<file path="config.mk">
export PLATFORM = asap7
export DESIGN_NAME = rr_arbiter4
export DESIGN_NICKNAME = d
export VERILOG_FILES = /design/src/rtl/rr_arbiter4.sv
export SDC_FILE = /design/constraint.sdc
export NUM_CORES = 1
export LEC_CHECK = 0
export BUFFER_PORTS_ARGS = -buffer_cell BUFx4_ASAP7_75t_R
export CAP_MARGIN = 20
export CORE_AREA = 2.5 2.5 6.6 6.8
export CORNER = BC
export DETAILED_ROUTE_END_ITERATION = 8
export DIE_AREA = 0 0 9.1 9.3
export GPL_TIMING_DRIVEN = 0
export PLACE_DENSITY = 0.76
export SKIP_LAST_GASP = 1
export SYNTH_ARGS = -nofsm -noshare
export SYNTH_HDL_FRONTEND = slang
export SYNTH_SLANG_ARGS = --single-unit
</file>
<file path="constraint.sdc">
# times in ps, capacitances in fF
create_clock -name clk -period 240 [get_ports clk]
set_clock_uncertainty 15 [all_clocks]
set_input_delay 48 -clock clk [delete_from_list [all_inputs] [get_ports clk]]
set_output_delay 48 -clock clk [all_outputs]
set_load 2 [all_outputs]
</file>
<file path="src/rtl/rr_arbiter4.sv">
// Four-requester round-robin arbiter with registered one-hot grant and encoded index.
// Optional burst limit compiled in with `define RR_ARB_BURST_LIMIT_EN.
module rr_arbiter4 #(
    parameter int MAX_BURST = 4,
    parameter int CNT_W     = 8
) (
    input  logic       clk,
    input  logic       rst_n,
    input  logic [3:0] req,
    output logic [3:0] gnt,
    output logic [1:0] gnt_idx,
    output logic       gnt_valid,
    output logic [1:0] ptr
);

    typedef enum logic {IDLE, GRANT} state_t;

    if (MAX_BURST < 2 || MAX_BURST > 255 || (2 ** CNT_W) <= MAX_BURST) begin : g_bad_params
        $error("rr_arbiter4: MAX_BURST must be 2..255 and fit in CNT_W bits");
    end

    state_t     state, state_d;
    logic [3:0] gnt_d;
    logic [1:0] idx_d, ptr_d;
    logic       owner_req, rotate, new_grant;
    logic [3:0] cand;
    logic [2:0] pick_res;

    // Returns {found, index} of the first set bit of r searching p, p+1, p+2, p+3 (mod 4).
    function automatic logic [2:0] pick(input logic [3:0] r, input logic [1:0] p);
        logic [1:0] i;
        pick = '0;
        for (int k = 3; k >= 0; k--) begin
            i = p + 2'(k);
            if (r[i]) pick = {1'b1, i};
        end
    endfunction

`ifdef RR_ARB_BURST_LIMIT_EN
    logic [CNT_W-1:0] cnt, cnt_d;
    logic             at_limit;
    logic [3:0]       others;
`endif

    // State register: every output comes straight from a flop.
    always_ff @(posedge clk or negedge rst_n) begin
        if (!rst_n) begin
            state     <= IDLE;
            gnt       <= '0;
            gnt_idx   <= '0;
            gnt_valid <= 1'b0;
            ptr       <= '0;
`ifdef RR_ARB_BURST_LIMIT_EN
            cnt       <= '0;
`endif
        end else begin
            // NOTE: non-blocking assignments so every flop samples pre-edge values.
            state     <= state_d;
            gnt       <= gnt_d;
            gnt_idx   <= idx_d;
            gnt_valid <= |gnt_d;
            ptr       <= ptr_d;
`ifdef RR_ARB_BURST_LIMIT_EN
            cnt       <= cnt_d;
`endif
        end
    end

    // Next-state logic: decide whether this edge starts a new grant.
    always_comb begin
        // NOTE: defaults first so no path leaves a signal unassigned (no latches).
        owner_req = req[gnt_idx];
`ifdef RR_ARB_BURST_LIMIT_EN
        others    = req & ~(4'b0001 << gnt_idx);
        at_limit  = (cnt == CNT_W'(MAX_BURST - 1));
        rotate    = (state == GRANT) && owner_req && at_limit && (|others);
        cand      = rotate ? others : req;
`else
        rotate    = 1'b0;
        cand      = req;
`endif
        pick_res  = pick(cand, ptr);
        new_grant = 1'b0;
        state_d   = state;
        case (state)
            IDLE: begin
                new_grant = |req;
                if (|req) state_d = GRANT;
            end
            GRANT: begin
                new_grant = (!owner_req || rotate) && (|cand);
                if (!owner_req && !(|req)) state_d = IDLE;
            end
            default: state_d = IDLE;
        endcase
    end

    // Output logic: values loaded into the grant flops at this edge.
    always_comb begin
        gnt_d = gnt;
        idx_d = gnt_idx;
        ptr_d = ptr;
`ifdef RR_ARB_BURST_LIMIT_EN
        cnt_d = cnt;
`endif
        if (new_grant) begin
            gnt_d = 4'b0001 << pick_res[1:0];
            idx_d = pick_res[1:0];
            ptr_d = pick_res[1:0] + 2'd1;
`ifdef RR_ARB_BURST_LIMIT_EN
            cnt_d = '0;
`endif
        end else if (state_d == IDLE) begin
            gnt_d = '0;
        end else begin
`ifdef RR_ARB_BURST_LIMIT_EN
            // Owner keeps the grant; counter saturates at the limit.
            if (!at_limit) cnt_d = cnt + CNT_W'(1);
`endif
        end
    end

endmodule

</file>
Word-level counts from Yosys, hierarchy flattened
Cells that the tools add are included.
{ "totals": {"in_bits": 6, "out_inout_bits": 9, "reg_bits": 10, "elab_cells": 42} }
{ "classes": {"n_shift": 1, "add_sub_neg": 4, "n_mux": 20, "magnitude_cmp": 5, "n_bitwise": 1, "reduce_logical": 6} }
{ "ops": {"columns": ["op", "n"], "rows": [
  ["less-than comparator 2 x 3 -> 1 bit, second input constant", 5],
  ["binary-select mux 1 bit (select 2 bit)", 5],
  ["2-to-1 mux 2 bit", 4],
  ["2-to-1 mux 4 bit", 2],
  ["OR reduction 4 bit", 2],
  ["2-to-1 mux 1 bit", 7],
  ["adder 2 x 1 -> 2 bit, second input constant", 2],
  ["adder 2 bit, second input constant", 2],
  ["case mux 1 bit (2 select lines)", 2],
  ["<< shifter 1 x 2 -> 4 bit, first input constant", 1],
  ["logical AND 1 bit", 2],
  ["logical NOT 1 bit", 2],
  ["NOT 1 bit", 1]
]} }

Depth between registers and ports, before layout
Gate-level depths: netlist (run 1).
{ "logic_depth": {"depth_word": 10, "ltp_mapped": 6, "depth_no_buf": 5} }

Worst setup path after synthesis (run 1)
Ideal clock, no wire load.
{ "synth_timing": {"path_type": "reg2reg", "from": "register gnt_idx[0]", "to": "register ptr[0]", "setup_ps": 14.7, "n_path_buf": 1, "slack_ps": 46.4, "stages_incl_launch_ff": 7, "arrival_time_ps": 163.9, "synth_period_minus_slack_ps": 193.6, "required_time_ps": 210.3, "cell_sequence": "DFFASRHQNx1 NAND2x1 OA211x2 OR3x1 BUFx6f NAND2x1 OA21x2"} }
{ "synth_via": {"elab_chain_len": 5} }
{ "synth_rtl": {"columns": ["item", "line", "rtl"], "rows": [
  ["start, declared", "11", "output logic [1:0] gnt_idx,"],
  ["start signal, assigned", "60", "gnt_idx <= idx_d;"],
  ["binary-select mux 1 bit (select 2 bit)", "72", "owner_req = req[gnt_idx];"],
  ["2-to-1 mux 1 bit (not written as such)", "72", null],
  ["logical NOT 1 bit", "91", "new_grant = (!owner_req || rotate) && (|cand);"],
  ["logical AND 1 bit", "91", null],
  ["case mux 1 bit (2 select lines)", "85", "case (state)"],
  ["end signal, assigned", "62", "ptr <= ptr_d;"],
  ["end, declared", "13", "output logic [1:0] ptr"]
]} }
Every way passes these cells. The select of a mux whose other input is x is not followed.
A chain may end at the register's enable or synchronous reset.

Worst setup path after layout (run 1)
Ends and elaborated chain as after synthesis.

==> results.txt, run 1 <==
Post-CTS timing repair inserted 0 buffers for setup. Before CTS, the worst setup slack after placement is 28.57 ps. During placement, the flow inserted port buffers numbering 14. The logs give 0 for the final-report setup violation count and 0 ps for the final-layout setup total negative slack. The run gives 142.6 um as the detailed placer's ending HPWL. The fraction of final layout cells sized beyond drive strength 1 was 0.3678; the count of clock tree sinks was 10.

The clock latency on the worst-skew pair is 30 ps, and the number of global-route vias before repair is 591. The area share of fa/ha/maj cells after synthesis works out to 0. After clock tree synthesis, the flow added hold-fix buffers numbering 0.

The max-cap violation count came out at 0. The tools report the critical path arrival as 206 ps. The post-detailed-route via-to-cell ratio came out at 5.188. Post-CTS repair changed the size of 0 cells.

Worst min-delay path category: in2async. After global routing the overflow that remains totals 0. The fraction of the cycle the final worst path needs is 0.8447.

Dominant combinational cell family by area after synthesis: compound AO/OA/AOI/OAI gates. The category of the critical setup timing path was reg2reg. The pin count of the biggest net entering global routing came out at 11. The post-synthesis area per instance came out at 0.1380 um^2. TritonCTS built the clock tree. After the first detailed-routing iteration, the DRC count stood at 20.

The run finished with clean final reports. The run gives 4933 MHz as the maximum operating frequency. The startpoint type of the worst setup path was a flop.

The floorplan die width is 9.100 um, and the total length of routed M3 wires is 91 um. The tree is rooted in a BUFx2_ASAP7_75t_R. The final route contains 607 vias.

Relative to the synthesized area, the layout overhead comes to 37.33%. The layout has 91 filler cells. In this run the cell area of the synthesized design comes to 8.281 um^2.

The share of synthesized cell area in and, or, nand and nor gates is 0.1268, and the number of placed I/O pins is 15. The per-cell routed wire length was 1.470 um. The first global-routing pass estimated 274 um of wire. Across the VDD grid, the largest voltage drop is 8.874 mV. At the end of the flow, the number of nets in the layout was 94. In the layout the commonest cells are INVx1_ASAP7_75t_R (15), BUFx4_ASAP7_75t_R (14), DFFASRHQNx1_ASAP7_75t_R (10), TIEHIx1_ASAP7_75t_R (10), NAND2x1_ASAP7_75t_R (5).

The routed wire length is 172 um. The count of pins over their slew limit is 0. The number of buffers on the longest clock path was 2.

The parity-gate share of the synthesized area counting xor and xnor cells is 0.01937. The count of nets left with antenna violations once routing finished came out at 0. After clock tree synthesis, the clock-pin slew on the worst setup and hold paths is 16 ps.

The biggest fanout along the worst timing path came out at 8. In the routed design, unresolved DRC markers number 0. At the end of routability-driven placement, the weighted congestion stood at 0.5014. The power density over the cells is 36760 mW/mm^2. The slew at the pin with the worst max-slew slack is 45.13 ps, and the setup slack after layout is 37.27 ps. The floorplan step defined a core boundary enclosing 16.40 um^2.

The synthesized netlist contains 20 unique library cells. The run gives 15 as the number of placement rows. The die covers 84.63 um^2. The deepest level of the CTS H-tree came out at 1. The number of CTS-inserted buffers was 3; the count of endpoints failing hold in the final timing report was 0. The tools report the aggregate global-route resource usage as 0.02548.

The logs give 1 for the number of warning messages in the yosys log and 0 for the number of antenna repair diodes. The vertical die dimension was 9.300 um; the required time reported for the critical path endpoint was 243 ps. The compound-cell area share of the yosys netlist works out to 0.2658.

Synthesis handed over a netlist of 60 instances. For this block, wires on M2 add up to 53 um. The final critical-path required period was 202.7 ps; the relative slew slack was 0.8590. Setup repair after global routing left no endpoint under its margin. The leading cell type in the layout, fill and taps excluded is INVx1_ASAP7_75t_R.

The synthesized design contains 10 register bits. Number of iterations in the first detailed-routing pass: 2. The run gives 0.4577 as the portion of the post-synthesis area used by sequential elements. The run gives 0.5049 as the initial cell density of the core. The worst setup path is captured at a flop. The M4 wire length is 12 um.

The total leakage power came out at 5.516 nW.
==> final timing paths <==
path	startpoint	cells after the start	slack [ps]	to
worst min-delay path	rst_n	1	0.6	gnt[2]$_DFF_PN0_
worst max register to register	gnt_idx[0]$_DFFE_PN0P_	6	37	ptr[0]$_DFFE_PN0P_
max in group asynchronous	rst_n	1	195	gnt_idx[1]$_DFFE_PN0P_
worst max-delay path	gnt_idx[0]$_DFFE_PN0P_	6	37	ptr[0]$_DFFE_PN0P_
worst min register to register	gnt[3]$_DFF_PN0_	1	27	gnt[3]$_DFF_PN0_
min in group clk	gnt[3]$_DFF_PN0_	1	27	gnt[3]$_DFF_PN0_
==> sequential cells by signal (all words and copies together) (netlist names) <==
register   count
gnt            4
gnt_valid      1
state          1
gnt_idx        2
ptr            2
==> Yosys cell counts <==
cell | number | area [um^2]
INVx1_ASAP7_75t_R | 15 | 0.6561
OA211x2_ASAP7_75t_R | 4 | 0.4666
NAND2x1_ASAP7_75t_R | 5 | 0.4374
OA22x2_ASAP7_75t_R | 1 | 0.1458
BUFx6f_ASAP7_75t_R | 2 | 0.2916
OA21x2_ASAP7_75t_R | 3 | 0.3062
OR4x1_ASAP7_75t_R | 1 | 0.1021
AND2x4_ASAP7_75t_R | 1 | 0.1458
AO21x1_ASAP7_75t_R | 2 | 0.1750
INVx4_ASAP7_75t_R | 1 | 0.08748
OR3x1_ASAP7_75t_R | 2 | 0.1750
DFFASRHQNx1_ASAP7_75t_R | 10 | 3.791
AND4x1_ASAP7_75t_R | 1 | 0.1021
TIEHIx1_ASAP7_75t_R | 1 | 0.04374
AO32x1_ASAP7_75t_R | 2 | 0.2333
OAI21x1_ASAP7_75t_R | 2 | 0.2333
OAI22x1_ASAP7_75t_R | 2 | 0.2916
AND2x2_ASAP7_75t_R | 1 | 0.08748
XNOR2x2_ASAP7_75t_R | 1 | 0.1604
AOI21x1_ASAP7_75t_R | 3 | 0.3499
==> cell families (layout without fill, tap and decap cells) <==
group / after synthesis / in the layout
flops: 10 / 10
compound gates: 19 / 19
simple gates: 11 / 11
buf+inv: 18 / 36
other cells: 1 / 10
xor+xnor: 1 / 1
==> critical path: stages (launching register included) <==
cell	delay [ps]
DFFASRHQNx1_ASAP7_75t_R	59
NAND2x1_ASAP7_75t_R	9
OA211x2_ASAP7_75t_R	26
OR3x1_ASAP7_75t_R	23
BUFx6f_ASAP7_75t_R	17
NAND2x1_ASAP7_75t_R	21
OA21x2_ASAP7_75t_R	20
==> stage by stage <==
| step | power (W) | hold WS, ps | utilization | instance area [um^2] | std cells |
|---|---|---|---|---|---|
| final | 0.0004180 | 0.6247 | 0.6933 | 11.37 | 117 |
| after global placement | 0.0003613 | 26.46 | 0.6693 | 10.98 | 113 |
| after CTS | 0.0004216 | 1.229 | 0.6933 | 11.37 | 117 |
| after detailed placement | 0.0003632 | 27.17 | 0.6693 | 10.98 | 113 |
| after floorplan | 0.0002974 | 16.10 | - | 8.675 | 69 |
| after global routing | 0.0004326 | 0.4870 | 0.6933 | 11.37 | 117 |
==> power by group <==
group / internal, W / leakage [nW] / switching (W)
logic: 0.000123 / 4.06 / 0.000112
registers: 0.0000976 / 1.17 / 0.0000274
clock network: 0.0000353 / 0.283 / 0.0000228
==> layout make-up <==
class | count | area, um^2 | area share
Clock buffer | 4 | 0.3937 | 0.03462
Tie cell | 10 | 0.4374 | 0.03846
Tap cell | 30 | 0.8748 | 0.07692
Multi-Input combinational cell | 31 | 3.412 | 0.3000
Timing Repair Buffer | 14 | 1.429 | 0.1256
Buffer | 2 | 0.2916 | 0.02564
Sequential cell | 10 | 3.791 | 0.3333
Inverter | 16 | 0.7436 | 0.06538
==> metal layers <==
| layer | vias to the layer above | global-route usage | part of all wire |
|---|---|---|---|
| M7 | - | 0 | 0 |
| M6 | 0 | 0 | 0 |
| M5 | 0 | 0.01338 | 0.081 |
| M4 | 17 | 0.01141 | 0.070 |
| M3 | 30 | 0.05470 | 0.53 |
| M2 | 320 | 0.04370 | 0.31 |
| M1 | 240 | - | - |
(Power assumes the default switching activity.)
==> run 2, diff against run 1 <==
clock period = 188 ps   (was 240 ps; I/O delays follow)
==> run 2 against run 1 <==
Hold slack improved by 2.1 ps. Register-to-register slack got worse by 35 ps. Combinational power grew 54%. Clock power up 28%. Via count increased by 7.9%. Critical path depth unchanged. First-iteration DRC count decreased by 60%. Die area stayed put. Power up 42%. Non-clock buffer count rose by 7. Flip-flop and latch count unchanged. Sequential share of layout area is 2.1 points lower. Critical path type unchanged. Critical endpoint is now gnt[0]$_DFF_PN0_. Largest power group unchanged. Highest routed layer unchanged.
==> results.txt, run 2 (synthesis results as in run 1) <==
Largest registers: gnt: 4 flops, gnt_idx: 2 flops, ptr: 2 flops (unchanged). The clock transition at the registers of the reported paths was 15 ps (was 16 ps). The biggest fanout along the worst timing path was 6 (was 8); the area of the die was 84.63 um^2 (unchanged). The logs give 2 (unchanged) for the number of buffers on the longest clock path and 0 (unchanged) for the final-report setup violation count.

The run gives 142.3 um (was 142.6 um) as the detailed placer's ending HPWL. The number of design rule violations left after detail routing came out at 0 (unchanged). The tools report the number of CTS-inserted buffers as 3 (unchanged). The fraction of final layout cells sized beyond drive strength 1 works out to 0.4255 (was 0.3678). The critical path arrival is 197 ps (was 206 ps), and the register-to-register setup slack is 2 ps (was 37 ps). The tools report the startpoint type of the worst setup path as a flop (unchanged).

For the count of clock tree sinks, the log shows 10 (unchanged). The category of the critical setup timing path is reg2reg (unchanged). The number of flip-flops in the largest register works out to 4 (unchanged).

The flow ran to the end, and the final reports show no timing, DRC or antenna violations. The per-cell routed wire length works out to 1.460 um (was 1.470 um). The number of placement rows is 15 (unchanged), and the floorplan die width is 9.100 um (unchanged).

The logs give 0.5049 (was 0.5014) for the final estimated routing congestion in global placement and 11 (unchanged) for the pin count of the biggest net entering global routing. The logs give 0 (unchanged) for the final global-route overflow total and 101 (was 94) for the layout net count. The vertical die dimension was 9.300 um (unchanged); the final critical-path required period was 185.6 ps (was 202.7 ps).

For the first-pass GRT wire length, the log shows 283 um (was 274 um). Number of placed I/O pins: 15 (unchanged). The post-route total power was 0.0005926 W (was 0.0004180 W); the core area was 16.40 um^2 (unchanged). First-iteration detailed-routing DRC count: 8 (was 20). Relative slew slack: 0.8710 (was 0.8590).

The register containing the most flip-flops in the final layout is gnt (unchanged). Worst min-delay path category: in2async (unchanged). The number of buffers inserted by port buffering is 14 (unchanged). The initial cell density of the core is 0.5049 (unchanged). Number of filler cells placed in the layout: 95 (was 91). The worst supply voltage drop on vdd is 11.35 mV (was 8.874 mV), and the required time reported for the critical path endpoint is 200 ps (was 243 ps). The number of placed instances with taps included was 113 (unchanged); the post-placement setup slack was -5.562 ps (was 28.57 ps). The number of antenna repair diodes was 0 (unchanged); the filler-free cell count of the finished design was 124 (was 117). The aggregate global-route resource usage was 0.02707 (was 0.02548). The count of pins over their slew limit came out at 0 (unchanged). The kind of capture point of the worst setup path is a flop (unchanged). The clock root buffer master was BUFx2_ASAP7_75t_R (unchanged).

The fraction of the cycle the final worst path needs was 0.9874 (was 0.8447); the slew at the pin with the worst max-slew slack was 41.29 ps (was 45.13 ps). The logs give 0 (unchanged) for the max-cap violation count and 2 (unchanged) for the number of iterations in the first detailed-routing pass. The run gives 6.219 nW (was 5.516 nW) as the total leakage power. The total vias in the final route is 655 (was 607).

Routed wire length: 181 um (was 172 um). Setup slack after layout: 2.366 ps (was 37.27 ps). Leading cell type in the layout, fill and taps excluded: INVx1_ASAP7_75t_R (unchanged). The tools report the clock latency on the worst-skew pair as 29 ps (was 30 ps).

Depth of the worst register-to-register path: 6 (unchanged). Endpoint of the worst-slack reg-to-reg timing path: gnt[0]$_DFF_PN0_ (was ptr[0]$_DFFE_PN0P_). Commonest non-fill, non-tap cells in the layout: INVx1_ASAP7_75t_R (15), BUFx4_ASAP7_75t_R (14), DFFASRHQNx1_ASAP7_75t_R (10), TIEHIx1_ASAP7_75t_R (10) (was INVx1_ASAP7_75t_R (15), BUFx4_ASAP7_75t_R (14), DFFASRHQNx1_ASAP7_75t_R (10), TIEHIx1_ASAP7_75t_R (10), NAND2x1_ASAP7_75t_R (5)).

Setup repair after global routing could not meet its margin everywhere. The run gives 637 (was 591) as the number of global-route vias before repair. The logs give 0 (unchanged) for the count of endpoints failing hold in the final timing report and 5387 MHz (was 4933 MHz) for the maximum operating frequency. The number of nets with antenna violations after detailed routing came out at 0 (unchanged). The post-detailed-route via-to-cell ratio works out to 5.282 (was 5.188). TritonCTS built the clock tree. The power density over the cells came out at 48790 mW/mm^2 (was 36760 mW/mm^2). The source of the worst register-to-register timing path is gnt_idx[0]$_DFFE_PN0P_ (unchanged). The synthesis-to-finish area growth is 46.66% (was 37.33%).

The deepest level of the CTS H-tree was 1 (unchanged). The final-layout setup total negative slack came out at 0 ps (unchanged). The post-layout utilization of the core was 0.7404 (was 0.6933).
[run 2: stage by stage]
stage,hold WS [ps],instance area (um^2)
final,2.702,12.15
after global placement,26.55,11.04
after global routing,2.156,12.15
after detailed placement,27.07,11.04
after CTS,2.212,11.97
after floorplan,5.697,8.733
[run 2: worst max-delay path by stage]
stage                                      start            endpoint  slack, ps  cells after the start
after floorplan           gnt_idx[0]$_DFFE_PN0P_  ptr[0]$_DFFE_PN0P_          2                      6
after global placement    gnt_idx[0]$_DFFE_PN0P_  ptr[0]$_DFFE_PN0P_         -5                      6
after detailed placement  gnt_idx[1]$_DFFE_PN0P_  ptr[0]$_DFFE_PN0P_         -6                      5
after CTS                 gnt_idx[0]$_DFFE_PN0P_    gnt[2]$_DFF_PN0_          3                      6
after global routing      gnt_idx[0]$_DFFE_PN0P_    gnt[2]$_DFF_PN0_         -2                      6
final                     gnt_idx[0]$_DFFE_PN0P_    gnt[0]$_DFF_PN0_          2                      6
[run 2: layout make-up]
class / count / area (um^2) / area share
clock buffers: 4 / 0.3937 / 0.03241
multi-input cells: 31 / 3.470 / 0.2857
inverters: 16 / 0.7436 / 0.06122
well taps: 30 / 0.8748 / 0.07203
tie cells: 10 / 0.4374 / 0.03601
flip-flops and latches: 10 / 3.791 / 0.3121
repair buffers: 21 / 2.143 / 0.1765
plain buffers: 2 / 0.2916 / 0.02401
[run 2: power by group]
| part | leakage, nW | switching [W] | total [W] | internal (W) |
|---|---|---|---|---|
| combinational | 4.77 | 0.000161 | 0.000361 | 0.000200 |
| sequential | 1.17 | 0.0000325 | 0.000157 | 0.000125 |
| clock | 0.283 | 0.0000293 | 0.0000745 | 0.0000451 |
[run 2: layer usage]
| metal | part of all wire | GRT usage | vias to the layer above | routed length [um] |
|---|---|---|---|---|
| M4 | 0.066 | 0.01042 | 15 | 12 |
| M1 | - | - | 254 | - |
| M3 | 0.55 | 0.06221 | 38 | 100 |
| M5 | 0.077 | 0.01434 | 0 | 14 |
| M7 | 0 | 0 | - | 0 |
| M2 | 0.29 | 0.04286 | 348 | 53 |
| M6 | 0 | 0 | 0 | 0 |
[run 2: critical path, stage by stage (launching register included)]
cell and delay, ps:
DFFASRHQNx1_ASAP7_75t_R 56, NAND2x1_ASAP7_75t_R 8, OA211x2_ASAP7_75t_R 26, OR3x1_ASAP7_75t_R 23
BUFx6f_ASAP7_75t_R 15, AND2x4_ASAP7_75t_R 17, AO32x1_ASAP7_75t_R 20
[run 2: repair_timing]
action                                 in CTS  in global routing
pin swaps                                   3                  1
endpoints found under the hold margin      10                  0
resized for setup                           0                  0
setup buffers                               4                  2
setup endpoints to repair                   6                  4
gates cloned                                0                  0
hold buffers                                1                  0
==> run 3, diff against run 2 <==
SETUP_SLACK_MARGIN = 5.0   (was not set)
==> run 3 against run 2 <==
Critical path depth did not move. Largest power group unchanged. Hold slack improved by 1.5 ps. Highest routed layer unchanged. Cell area fell by 2.8%. Utilization fell by 2.0 points. Via count fell by 0.46%.
==> results.txt, run 3 (synthesis results as in run 1) <==
The run finished with clean final reports. The floorplan die width was 9.100 um (unchanged). For the first-pass GRT wire length, the log shows 275 um (was 283 um). The area of the die came out at 84.63 um^2 (unchanged). The layout net count was 99 (was 101); the post-placement setup slack was -4.403 ps (was -5.562 ps). The vertical die dimension is 9.300 um (unchanged). The setup slack after layout is 0.7124 ps (was 2.366 ps), and the total length of routed M3 wires is 86 um (was 100 um). TritonCTS built the clock tree. Clock transition at the registers of the reported paths: 13 ps (was 15 ps).

The clock root buffer master is BUFx2_ASAP7_75t_R (unchanged). The pin count of the biggest net entering global routing was 11 (unchanged); the routed wire length was 169 um (was 181 um). The count of endpoints failing hold in the final timing report is 0 (unchanged).

The biggest fanout along the worst timing path is 6 (unchanged). The number of placement rows was 15 (unchanged). Commonest non-fill, non-tap cells in the layout: INVx1_ASAP7_75t_R (14), BUFx4_ASAP7_75t_R (14), DFFASRHQNx1_ASAP7_75t_R (10), TIEHIx1_ASAP7_75t_R (10) (was INVx1_ASAP7_75t_R (15), BUFx4_ASAP7_75t_R (14), DFFASRHQNx1_ASAP7_75t_R (10), TIEHIx1_ASAP7_75t_R (10)). For the count of pins over their slew limit, the log shows 0 (unchanged).

Worst min-delay path category: in2async (unchanged). Deepest level of the CTS H-tree: 1 (unchanged). The run gives 0 (unchanged) as the final-report setup violation count. The fraction of the cycle the final worst path needs was 0.9962 (was 0.9874). The worst supply voltage drop on vdd was 11.00 mV (was 11.35 mV). The M4 wire length came out at 13 um (was 12 um). The fraction of final layout cells sized beyond drive strength 1 came out at 0.4176 (was 0.4255).

Kind of capture point of the worst setup path: a flop (unchanged). The tools report the required time reported for the critical path endpoint as 197 ps (was 200 ps). The tools report the wire length the detailed router placed on M2 as 54 um (was 53 um).

The tools report the number of CTS-inserted buffers as 3 (unchanged). The number of flip-flops in the largest register works out to 4 (unchanged). Post-detailed-route via-to-cell ratio: 5.388 (was 5.282). The final critical-path required period works out to 187.3 ps (was 185.6 ps).

The post-route total power is 0.0005528 W (was 0.0005926 W), and the maximum operating frequency is 5339 MHz (was 5387 MHz). The register containing the most flip-flops in the final layout is gnt (unchanged). The critical path arrival is 197 ps (about the same). The number of placed I/O pins was 15 (unchanged). Number of buffers on the longest clock path: 2 (unchanged). Max-cap violation count: 0 (unchanged). The per-cell routed wire length is 1.397 um (was 1.460 um), and the core area is 16.40 um^2 (unchanged).

The aggregate global-route resource usage is 0.02599 (was 0.02707), and the total vias in the final route is 652 (was 655). Synthesis-to-finish area growth: 42.61% (was 46.66%). Setup repair after global routing could not meet its margin everywhere.

The slew at the pin with the worst max-slew slack was 41.90 ps (was 41.29 ps); the final global-route overflow total was 0 (unchanged). The number of iterations in the first detailed-routing pass is 2 (unchanged). For the number of antenna repair diodes, the log shows 0 (unchanged). The relative slew slack was 0.8691 (was 0.8710); the first-iteration detailed-routing DRC count was 21 (was 8).

Final estimated routing congestion in global placement: 0.5048 (was 0.5049). Largest registers: gnt: 4 flops, gnt_idx: 2 flops, ptr: 2 flops (unchanged). The number of global-route vias before repair was 615 (was 637).

The number of filler cells placed in the layout is 100 (was 95), and the initial cell density of the core is 0.5049 (unchanged). The number of buffers inserted by port buffering came out at 14 (unchanged). For the clock latency on the worst-skew pair, the log shows 28 ps (was 29 ps). For the number of design rule violations left after detail routing, the log shows 0 (unchanged). The power density over the cells came out at 46800 mW/mm^2 (was 48790 mW/mm^2). The total leakage power came out at 5.962 nW (was 6.219 nW). Startpoint type of the worst setup path: a flop (unchanged). The count of clock tree sinks came out at 10 (unchanged). Number of nets with antenna violations after detailed routing: 0 (unchanged). The tools report the final-layout setup total negative slack as 0 ps (unchanged). Category of the critical setup timing path: reg2reg (unchanged). The run gives 4.213 ps (was 2.702 ps) as the final hold slack. The tools report the detailed placer's ending HPWL as 136 um (was 142.3 um).
[run 3: through the flow]
step | instances | utilization | area, um^2
global placement | 113 | 0.6729 | 11.04
floorplan | 69 | - | 8.733
detailed placement | 113 | 0.6729 | 11.04
global route | 121 | 0.7200 | 11.81
CTS | 121 | 0.7200 | 11.81
finish | 121 | 0.7200 | 11.81
[run 3: per-layer routing]
| metal | track usage | vias up | share of wire |
|---|---|---|---|
| M7 | 0 | - | 0 |
| M5 | 0.01577 | 0 | 0.089 |
| M6 | 0 | 0 | 0 |
| M1 | - | 249 | - |
| M4 | 0.01439 | 15 | 0.077 |
| M3 | 0.05148 | 35 | 0.51 |
| M2 | 0.04547 | 353 | 0.32 |
[run 3: what timing repair did]
action / in CTS / in global routing
hold buffers: 1 / 0
setup buffers: 4 / 0
endpoints found under the setup margin: 7 / 9
gates resized for setup: 1 / 0
hold endpoints to repair: 10 / 0
pin swaps: 5 / 2
[run 3: final timing paths]
check	startpoint	end	slack, ps	cells after the start
worst max-delay path	gnt_idx[0]$_DFFE_PN0P_	gnt[0]$_DFF_PN0_	0.7	6
worst min-delay path	rst_n	gnt[0]$_DFF_PN0_	4	2
worst max register to register	gnt_idx[0]$_DFFE_PN0P_	gnt[0]$_DFF_PN0_	0.7	6
worst min register to register	gnt[3]$_DFF_PN0_	gnt[3]$_DFF_PN0_	27	1
max in group asynchronous	rst_n	gnt[1]$_DFF_PN0_	142	2
min in group clk	gnt[3]$_DFF_PN0_	gnt[3]$_DFF_PN0_	27	1
[run 3: power breakdown]
part            total, W  switching [W]  internal [W]
registers       0.000159      0.0000338      0.000125
clock network  0.0000466      0.0000252     0.0000215
logic           0.000347       0.000157      0.000190
total           0.000553       0.000216      0.000337
[run 3: final cells by class]
cell class                      count  area [um^2]  area share
Inverter                           16       0.7582     0.06420
Multi-Input combinational cell     31        3.470      0.2938
Tie cell                           10       0.4374     0.03704
Buffer                              2       0.2916     0.02469
Sequential cell                    10        3.791      0.3210
Tap cell                           30       0.8748     0.07407
Clock buffer                        3       0.2187     0.01852
Timing Repair Buffer               19        1.968      0.1667
[run 3: critical path: stages (launching register included)]
cell and delay, ps:
DFFASRHQNx1_ASAP7_75t_R 56, NAND2x1_ASAP7_75t_R 8, OA211x2_ASAP7_75t_R 26, OR3x1_ASAP7_75t_R 23, BUFx6f_ASAP7_75t_R 15, AND2x4_ASAP7_75t_R 17, AO32x1_ASAP7_75t_R 20
